**config.mk**
```make
export PLATFORM = ihp-sg13g2
export DESIGN_NAME = feature_map_collector
export DESIGN_NICKNAME = d
export VERILOG_FILES = /design/src/rtl/feature_map_collector_pkg.sv /design/src/rtl/fmap_bank.sv /design/src/rtl/feature_map_collector.sv
export SDC_FILE = /design/constraint.sdc
export NUM_CORES = 2
export LEC_CHECK = 0
export ABC_CLOCK_PERIOD_IN_PS = 2640
export BUFFER_PORTS_ARGS = -buffer_cell sg13g2_buf_2
export CORE_ASPECT_RATIO = 1.2
export CORE_MARGIN = 17
export CORE_UTILIZATION = 35
export DETAILED_ROUTE_END_ITERATION = 10
export PLACE_DENSITY = 0.58
export SLEW_MARGIN = 20
export SYNTH_ARGS = -nofsm -noshare
export SYNTH_HDL_FRONTEND = slang
export SYNTH_SLANG_ARGS = --single-unit
```
**constraint.sdc**
```tcl
create_clock -name clk -period 2.64 [get_ports clk]
set_clock_uncertainty 0.2 [all_clocks]
set_input_delay 0.264 -clock clk [delete_from_list [all_inputs] [get_ports clk]]
set_output_delay 0.264 -clock clk [all_outputs]
set_load 0.05 [all_outputs]
```
**src/rtl/feature_map_collector_pkg.sv**
```systemverilog
// Shared types and width helpers for the feature map collector.
package feature_map_collector_pkg;

  typedef enum logic [1:0] {EMPTY, FILLING, FULL, DRAINING} bank_state_t;

  function automatic int popcount(input logic [31:0] v);
    int n = 0;
    for (int i = 0; i < 32; i++) n += int'(v[i]);
    return n;
  endfunction

  function automatic int addr_width(input int k, input int p);
    return (k * p > 1) ? $clog2(k * p) : 1;
  endfunction

  function automatic int cnt_width(input int p);
    return $clog2(p + 1);
  endfunction

endpackage

```
**src/rtl/fmap_bank.sv**
```systemverilog
// One feature-map bank: multi-lane write ports, one registered read port.
module fmap_bank #(
  parameter int Lanes = 2,
  parameter int DataW = 32,
  parameter int Depth = 16,
  parameter int AW    = 4
) (
  input  logic                        clk,
  input  logic                        res_n,
  input  logic [Lanes-1:0]            we,
  input  logic [Lanes-1:0][AW-1:0]    waddr,
  input  logic [Lanes-1:0][DataW-1:0] wdata,
  input  logic                        re,
  input  logic [AW-1:0]               raddr,
  output logic [DataW-1:0]            rdata
);

  logic [DataW-1:0] mem [Depth];

  // Lanes always carry distinct kernels, so write addresses never collide.
  always_ff @(posedge clk) begin
    for (int l = 0; l < Lanes; l++)
      if (we[l]) mem[waddr[l]] <= wdata[l];
  end

  always_ff @(posedge clk or negedge res_n) begin
    if (!res_n)  rdata <= '0;
    else if (re) rdata <= mem[raddr];
  end

endmodule

```
**src/rtl/feature_map_collector.sv**
```systemverilog
// Collects per-kernel pooled maps into ping-pong banks and drains each full
// bank as one serial valid/ready pixel stream.
module feature_map_collector
  import feature_map_collector_pkg::*;
#(
  parameter int BitSize            = 32,
  parameter int NumberOfK          = 4,
  parameter int ProcessingElements = 2,
  parameter int OutWidth           = 2
) (
  input  logic                                      clk,
  input  logic                                      res_n,
  input  logic [NumberOfK-1:0]                      in_valid,
  input  logic [ProcessingElements-1:0][BitSize-1:0] in_data,
  output logic                                      out_valid,
  input  logic                                      out_ready,
  output logic [BitSize-1:0]                        out_data,
  output logic [$clog2(NumberOfK)-1:0]              out_kernel,
  output logic                                      out_last,
  output logic                                      image_done,
  output logic                                      overflow
);

  localparam int PE    = ProcessingElements;
  localparam int P     = OutWidth * OutWidth;
  localparam int DEPTH = NumberOfK * P;
  localparam int AW    = addr_width(NumberOfK, P);
  localparam int CW    = cnt_width(P);
  localparam int KW    = $clog2(NumberOfK);

  bank_state_t                st [2];
  bank_state_t                st_n [2];
  logic                       wr_bank, rd_bank;
  logic [CW-1:0]              cnt [NumberOfK];
  logic [CW-1:0]              cnt_n [NumberOfK];
  logic [AW-1:0]              rd_addr, raddr;
  logic [1:0]                 re;
  logic [PE-1:0]              we;
  logic [PE-1:0][AW-1:0]      waddr;
  logic [PE-1:0][BitSize-1:0] wdata;
  logic [1:0][BitSize-1:0]    rdata;
  logic                       wr_ok, any_acc, all_full, full_now, drop, rd_done;

  assign wr_ok    = (st[wr_bank] == EMPTY) || (st[wr_bank] == FILLING);
  assign full_now = wr_ok && any_acc && all_full;

  // Set in_valid bits claim lanes in ascending kernel order; extras are dropped.
  always_comb begin
    int lane;
    lane     = 0;
    we       = '0;
    waddr    = '0;
    wdata    = '0;
    any_acc  = 1'b0;
    all_full = 1'b1;
    drop     = popcount(32'(in_valid)) > PE;
    for (int k = 0; k < NumberOfK; k++) begin
      cnt_n[k] = cnt[k];
      if (in_valid[k] && lane < PE) begin
        if (wr_ok && cnt[k] != CW'(P)) begin
          for (int l = 0; l < PE; l++)
            if (l == lane) begin
              we[l]    = 1'b1;
              waddr[l] = AW'(k * P + int'(cnt[k]));
              wdata[l] = in_data[l];
            end
          cnt_n[k] = cnt[k] + 1'b1;
          any_acc  = 1'b1;
        end else begin
          drop = 1'b1;
        end
        lane++;
      end
      if (cnt_n[k] != CW'(P)) all_full = 1'b0;
    end
  end

  // Write side only moves EMPTY/FILLING banks, read side only FULL/DRAINING.
  always_comb begin
    st_n    = st;
    re      = '0;
    raddr   = rd_addr;
    rd_done = 1'b0;
    if (wr_ok && any_acc) st_n[wr_bank] = full_now ? FULL : FILLING;
    if (!out_valid) begin
      if (st[rd_bank] == FULL) begin
        re[rd_bank]   = 1'b1;
        raddr         = '0;
        st_n[rd_bank] = DRAINING;
      end
    end else if (out_ready) begin
      if (out_last) begin
        rd_done       = 1'b1;
        st_n[rd_bank] = EMPTY;
        if (st[!rd_bank] == FULL) begin
          re[!rd_bank]   = 1'b1;
          raddr          = '0;
          st_n[!rd_bank] = DRAINING;
        end
      end else begin
        re[rd_bank] = 1'b1;
      end
    end
  end

  always_ff @(posedge clk or negedge res_n) begin
    if (!res_n) begin
      st[0]      <= EMPTY;
      st[1]      <= EMPTY;
      wr_bank    <= 1'b0;
      rd_bank    <= 1'b0;
      rd_addr    <= '0;
      for (int k = 0; k < NumberOfK; k++) cnt[k] <= '0;
      image_done <= 1'b0;
      overflow   <= 1'b0;
      out_valid  <= 1'b0;
      out_last   <= 1'b0;
      out_kernel <= '0;
    end else begin
      st         <= st_n;
      image_done <= full_now;
      for (int k = 0; k < NumberOfK; k++) cnt[k] <= full_now ? '0 : cnt_n[k];
      if (full_now) wr_bank  <= !wr_bank;
      if (drop)     overflow <= 1'b1;
      if (rd_done)  rd_bank  <= !rd_bank;
      if (|re) begin
        out_valid  <= 1'b1;
        out_kernel <= KW'(int'(raddr) / P);
        out_last   <= (int'(raddr) == DEPTH - 1);
        rd_addr    <= raddr + 1'b1;
      end else if (out_valid && out_ready) begin
        out_valid <= 1'b0;
        out_last  <= 1'b0;
      end
    end
  end

  for (genvar b = 0; b < 2; b++) begin : g_bank
    fmap_bank #(.Lanes(PE), .DataW(BitSize), .Depth(DEPTH), .AW(AW)) u_bank (
      .clk   (clk),
      .res_n (res_n),
      .we    (we & {PE{wr_bank == 1'(b)}}),
      .waddr (waddr),
      .wdata (wdata),
      .re    (re[b]),
      .raddr (raddr),
      .rdata (rdata[b])
    );
  end

  assign out_data = rdata[rd_bank];

endmodule

```
# Word level (Yosys, flattened, before mapping)
# Memories as Yosys holds them, arrays and structs flattened. A register that Yosys moved wholly into a read port is not among the register bits.
# Cells that the tools add are included.
[word_totals] mem_bits_rw=1024 output_inout_bits=38 input_bits=71 mem_count=2 ff_bits=28
[classes] muxes=128 order_cmp=14 n_reduce_logical=26 eq_ne=15 bitwise_logic=10 addsub=13
[mem_list] name="g_bank[0].u_bank.mem" words=16 width=32 rd=1 rd_clocked_by_memory_dff=1 wr=2 line="fmap_bank.sv:18" source="logic [DataW-1:0] mem [Depth];"
[mem_list] name="g_bank[1].u_bank.mem" words=16 width=32 rd=1 rd_clocked_by_memory_dff=1 wr=2 line="fmap_bank.sv:18"
[ops] cell="$mux 32" n=12
[ops] cell="$mux 64" n=6
[ops] cell="$eq 2x32->1 const A" n=3
[ops] cell="$logic_not 32->1" n=3
[ops] cell="$lt 32x3->1 const B" n=3
[ops] cell="$mux 4" n=18
[ops] cell="$add 32x2->32 const B" n=2
[ops] cell="$mux 2" n=24
[ops] cell="$mux 8" n=6
[ops] cell="$mux 1" n=43
[ops] cell="$mux 3" n=13
[ops] cell="$ne 3x3->1 const B" n=8
[ops] cell="$logic_and 1x1->1" n=15
[ops] cell="$add 3x1->3 const B" n=4
[ops] cell="$add 4x3->4 const A" n=2
[ops] cell="$or 4x4->4" n=2
[ops] cell="$demux 2 s1" n=3
[ops] cell="$ge 2x2->1 const B" n=3
[ops] cell="$lt 2x1->1 const B" n=3
[ops] cell="$not 1->2" n=3
[ops] cell="$add 3x1->4" n=1
[ops] cell="$add 3x3->4 const A" n=1
[ops] cell="$add 4x1->4 const B" n=1
[ops] cell="$and 2x2->2" n=2
[ops] cell="other kinds (18)" n=25

# Depth between registers and ports, before layout
[depth] word_depth=26 ltp_mapped=15

# Modules after synthesis
# Synthesis repeated with hierarchy kept, for this count alone.
[unflattened] cells_unflattened=7549 area_unflattened_um2=126887.3
[by_module_without_submodules] mod="fmap_bank (g_bank[1].u_bank)" seq_area_each_um2=26649.9 instances=1 cells_each=3661 area_per_inst_um2=61150.6
[by_module_without_submodules] mod="fmap_bank (g_bank[0].u_bank)" seq_area_each_um2=26649.9 instances=1 cells_each=3528 area_per_inst_um2=60990.4
[by_module_without_submodules] mod="feature_map_collector" seq_area_each_um2=1371.7 instances=1 cells_each=360 area_per_inst_um2=4746.4

# Least setup slack after synthesis
# OpenSTA, ideal clock, no wires.
[synth_path] kind="reg2reg" startpoint="register out_valid" endpoint="register g_bank[0].u_bank.rdata[0] (read register of g_bank[0].u_bank.mem)" t_required_ps=2321 period_less_slack_ps=1908 arrival_ps=1589 slack_ps=732 stages_incl_launch_ff=14 setup_time_ps=119 cell_sequence="dfrbpq_1 buf_2 and3_1 buf_4 nand3_1 buf_4 buf_8 and4_1 buf_4 buf_8 buf_8 a22oi_1 nand4_1 a21o_1"
[synth_via] elab_chain_cells=1 elab_cells_between_ends=2 cone_classes="2 x mux"
[synth_rtl] element="from (decl)" line="feature_map_collector.sv:15" source="output logic out_valid,"
[synth_rtl] element="from (signal assigned)" line="feature_map_collector.sv:116" source="out_valid <= 1'b0;"
[synth_rtl] element="from (signal assigned)" line="feature_map_collector.sv:127" source="out_valid <= 1'b1;"
[synth_rtl] element="from (signal assigned)" line="feature_map_collector.sv:132" source="out_valid <= 1'b0;"
[synth_rtl] element="$mux 4 or $mux 2 (tied branches)" line="feature_map_collector.sv:85" source="if (!out_valid) begin"
[synth_rtl] element="to (decl)" line="fmap_bank.sv:15" source="output logic [DataW-1:0] rdata"
# Parallel ways exist; a longest one is shown, timed or not.
# A chain may end at the register's enable or synchronous reset.

==> run_results.csv <==
group,metric,value,unit
outcome,outcome,"finished with violations",
outcome,violations_in_the_final_reports,"max-fanout violations",
final_layout,num-fill-cells,20500,
final_layout,layout-drive-gt1-share,10.2,%
clock_network,cts_tree,"done",
sta,finalSetupViolations,0,
sta,layout_worst_path_cycle_share,99.9,%
hold_path,min-delay-path-class,"register to register",
global_routing,grt.overflow.total,0,
critical_path,worst_ep_arrival_time,2.77,ns
logic_synthesis,dominantRegCellSynth,"sg13g2_dfrbpq_1",
die,io-pin-count,109,
global_routing,first_global_vias,54500,
drt,drc_errors,0,
clock_network,cts_made_buffers,189,
die,total_number_of_placement_rows,168,
sta,timing.setup.tns,0,ns
critical_path,timing.critical_path.fanout_max,8,
clock_network,number_of_levels_in_the_clock_h_tree,5,
critical_path,worst-setup-path-type,"input port to register",
place,dp.cells,8074,
sta,final.setup.worst_slack,0.00290,ns
sta,slew-limit-headroom,77.5,%
sta,number_of_max_fanout_violations_in_the_final_report,4,
final_layout,finalCoreUtilization,41.1,%
logic_synthesis,synth_cell_types,42,
global_routing,initial_antenna_violation_count,11,
logic_synthesis,seq_area_frac_synth,46.2,%
power,static-leakage-power,13300,nW
drt,wl,377,mm
final_layout,syn2layout_area_growth,16.9,%
sta,timing.final.hold_violations,0,
critical_path,crit_chain,"dlygate4sd3_1 -> buf_2 -> buf_1 -> o21ai_1 -> a221oi_1 -> buf_1 -> nand3_1 -> or2_1 -> buf_4 -> buf_2 -> mux2_1 -> dlygate4sd3_1",
power,max_vdd_drop,0.0121,V
clock_network,path_clk_slew,0.02,ns
clock_network,cts.sink_count,1116,
final_layout,final_nets,8424,
clock_network,ctsRootBufferMaster,"sg13g2_buf_16",
place,place.detailed.hpwl,295,mm
global_routing,grt_first_pass_wirelength,512,mm
sta,maxClockFrequency,379,MHz
final_layout,final_cells,8369,
sta,worst_slew_pin_slew,0.565,ns
critical_path,worstSetupStartpointType,"input port",
final_layout,register_area,54700,µm²
critical_path,crit_slowest_cell,"sg13g2_dlygate4sd3_1",
critical_path,required,2.77,ns
drt,first_iter_violations,4980,
logic_synthesis,post_synth_inst_count,6591,
final_layout,multi_input_comb_area,51300,µm²
drt,detail_route.wl_per_cell,45.0,µm
global_routing,globalRouteTotalUtil,12.4,%
drt,via_per_inst,6.80,
logic_synthesis,post_synthesis_instance_area,118000,µm²
die,die_height,671,µm
die,n_tap_cell,0,
clock_network,clock_tree.buffer_depth,4,
run,max_cap_viol_count,0,
logic_synthesis,ys_warn_count,1,
die,initial_core_util,35.1,%
clock_network,worst_skew_pair.late_latency,0.45,ns
sta,slew_violations,0,
power,power_per_cell_area,540,nW/µm²
drt,drtPass1Iterations,5,
place,preCtsSetupSlack,-0.0403,ns
place,globalplace.congestion,0.534,
logic_synthesis,avgSynthCellArea,18.0,µm²
logic_synthesis,number_of_synthesized_register_bits,1116,
drt,ant_nets,0,
global_routing,grt_max_degree,17,
drt,via_total_after_detailed_routing,56900,
die,fp.dieW,565,µm
sta,finalWorstPathRequiredPeriod,2.64,ns
critical_path,critPathCaptureType,"register",
die,die-area,379000,µm²
critical_path,cpPeakStageDelay,0.39,ns
die,core_area,337000,µm²
place,buffer_ports.inserted,108,
-- worst paths after layout --
kind | start | endpoint | slack, ns | cells past startpoint
max | in_valid[1] | g_bank[0].u_bank.mem[6][26] | 0.003 | 12
min | g_bank[1].u_bank.mem[0][2] | g_bank[1].u_bank.mem[0][2] | 0.09 | 2
max reg2reg | st[3] | g_bank[0].u_bank.rdata[26] | 0.04 | 10
min reg2reg | g_bank[1].u_bank.mem[0][2] | g_bank[1].u_bank.mem[0][2] | 0.09 | 2
max in group asynchronous | res_n | g_bank[1].u_bank.rdata[13] | 1.57 | 3
min in group asynchronous | res_n | g_bank[0].u_bank.rdata[19] | 0.24 | 2
-- kinds of logic (layout without fill, tap and decap cells) --
| family | after synthesis | count (layout) | share of synthesized area (%) |
|---|---|---|---|
| AO/OA/AOI/OAI | 1728 | 1728 | 14.6 |
| XOR/XNOR | 12 | 12 | 0.147 |
| buffers and inverters | 1098 | 1848 | 10.4 |
| flip-flops | 1116 | 1116 | 46.2 |
| multiplexers | 1166 | 1166 | 18.5 |
| other | 1 | 1029 | 0.00613 |
| AND/OR/NAND/NOR | 1470 | 1470 | 10.1 |
-- routing by layer --
| metal | wire length, µm | GRT usage (%) |
|---|---|---|
| Metal4 | 30300 | 1.36 |
| Metal3 | 166000 | 19.9 |
| Metal2 | 179000 | 29.1 |
| Metal5 | 1510 | 0.100 |
-- area by class of cell --
| class | instances | share of cell area (%) |
|---|---|---|
| Antenna cell | 5 | 0.0197 |
| Clock buffer | 201 | 6.59 |
| Clock inverter | 1 | 0.00787 |
| Inverter | 231 | 0.912 |
| Multi-Input combinational cell | 4376 | 37.1 |
| Sequential cell | 1116 | 39.5 |
| Tie cell | 1024 | 5.37 |
| Timing Repair Buffer | 1415 | 10.4 |
-- power breakdown --
part / total [mW] / internal (mW) / switching, mW
sequential: 34.5 / 31.9 / 2.50
clock: 16.9 / 11.1 / 5.76
combinational: 23.3 / 10.1 / 13.2
total: 74.6 / 53.2 / 21.4
-- through the flow --
| step | instance area (µm²) | hold WS (ns) | power (mW) |
|---|---|---|---|
| after floorplan | 126000 | 0.0616 | 49.5 |
| after global placement | 128000 | 0.0721 | 56.8 |
| after detailed placement | 128000 | 0.0771 | 57.2 |
| after CTS | 138000 | 0.0840 | 74.1 |
| after global routing | 138000 | 0.0243 | 77.2 |
| final | 138000 | 0.0853 | 74.6 |
-- state kept, by name (all words and copies together), names as in the netlist --
name                 cells
g_bank.u_bank.rdata     64
st                       4
g_bank.u_bank.mem     1024
wr_bank                  1
rd_bank                  1
cnt                     12
image_done               1
rd_addr                  4
overflow                 1
out_kernel               2
out_last                 1
out_valid                1
-- worst max-delay path, delay by kind of cell --
family                 cells  cell delay [ns]
AND/OR/NAND/NOR            2             0.35
buffers and inverters      7             1.60
multiplexers               1             0.16
AO/OA/AOI/OAI              2             0.38
-- Yosys cell counts (13+ instances only) --
cell type	count	share of area, %
sg13g2_buf_2	205	1.6
sg13g2_buf_1	246	1.5
sg13g2_a22oi_1	358	3.3
sg13g2_or3_1	14	0.15
sg13g2_nor2b_1	25	0.19
sg13g2_mux4_1	38	1.2
sg13g2_nand4_1	27	0.25
sg13g2_and2_1	44	0.34
sg13g2_nand2_1	650	4.0
sg13g2_a21oi_1	377	2.9
sg13g2_buf_4	290	3.6
sg13g2_dfrbpq_1	1116	46
sg13g2_nor3_1	29	0.22
sg13g2_nor4_1	28	0.26
sg13g2_or2_1	13	0.10
sg13g2_and4_1	19	0.23
sg13g2_nand3_1	65	0.50
sg13g2_a21o_1	74	0.79
sg13g2_nand2b_1	53	0.41
sg13g2_inv_1	229	1.1
sg13g2_o21ai_1	798	6.1
sg13g2_buf_8	114	2.3
sg13g2_a221oi_1	118	1.4
sg13g2_nor2_2	15	0.14
sg13g2_and3_1	25	0.27
sg13g2_nor2_1	423	2.6
sg13g2_mux2_1	1128	17
-- cell usage in the layout (no fill, tap or decap), types with 9 or more instances in the layout --
cell	netlist	final
sg13g2_nand2b_1	53	53
sg13g2_buf_1	246	734
sg13g2_nor3_1	29	29
sg13g2_and3_1	25	25
sg13g2_mux4_1	38	38
sg13g2_nand4_1	27	27
sg13g2_o21ai_1	798	798
sg13g2_or4_1	9	9
sg13g2_buf_8	114	117
sg13g2_nor4_1	28	28
sg13g2_dlygate4sd3_1	0	78
sg13g2_nand3_1	65	65
sg13g2_and2_1	44	44
sg13g2_nor3_2	12	12
sg13g2_or2_1	13	13
sg13g2_tiehi	1	1024
sg13g2_a22oi_1	358	358
sg13g2_dfrbpq_1	1116	1116
sg13g2_a21oi_1	377	376
sg13g2_mux2_1	1128	1128
sg13g2_nor2_1	423	421
sg13g2_nand2_1	650	649
sg13g2_or3_1	14	14
sg13g2_a221oi_1	118	118
sg13g2_nor2_2	15	17
sg13g2_and4_1	19	19
sg13g2_buf_4	290	102
sg13g2_buf_2	205	381
sg13g2_buf_16	12	204
sg13g2_inv_1	229	229
sg13g2_nor2b_1	25	25
sg13g2_a21o_1	74	74
-- repair_timing --
item,4_1_cts,5_1_grt
setup buffers,0,11
setup endpoints to repair,6,139
hold buffers,78,0
resized for setup,2,12
pin swaps,0,7
endpoints found under the hold margin,472,0
Note: power is estimated with default switching activity, not from simulation.
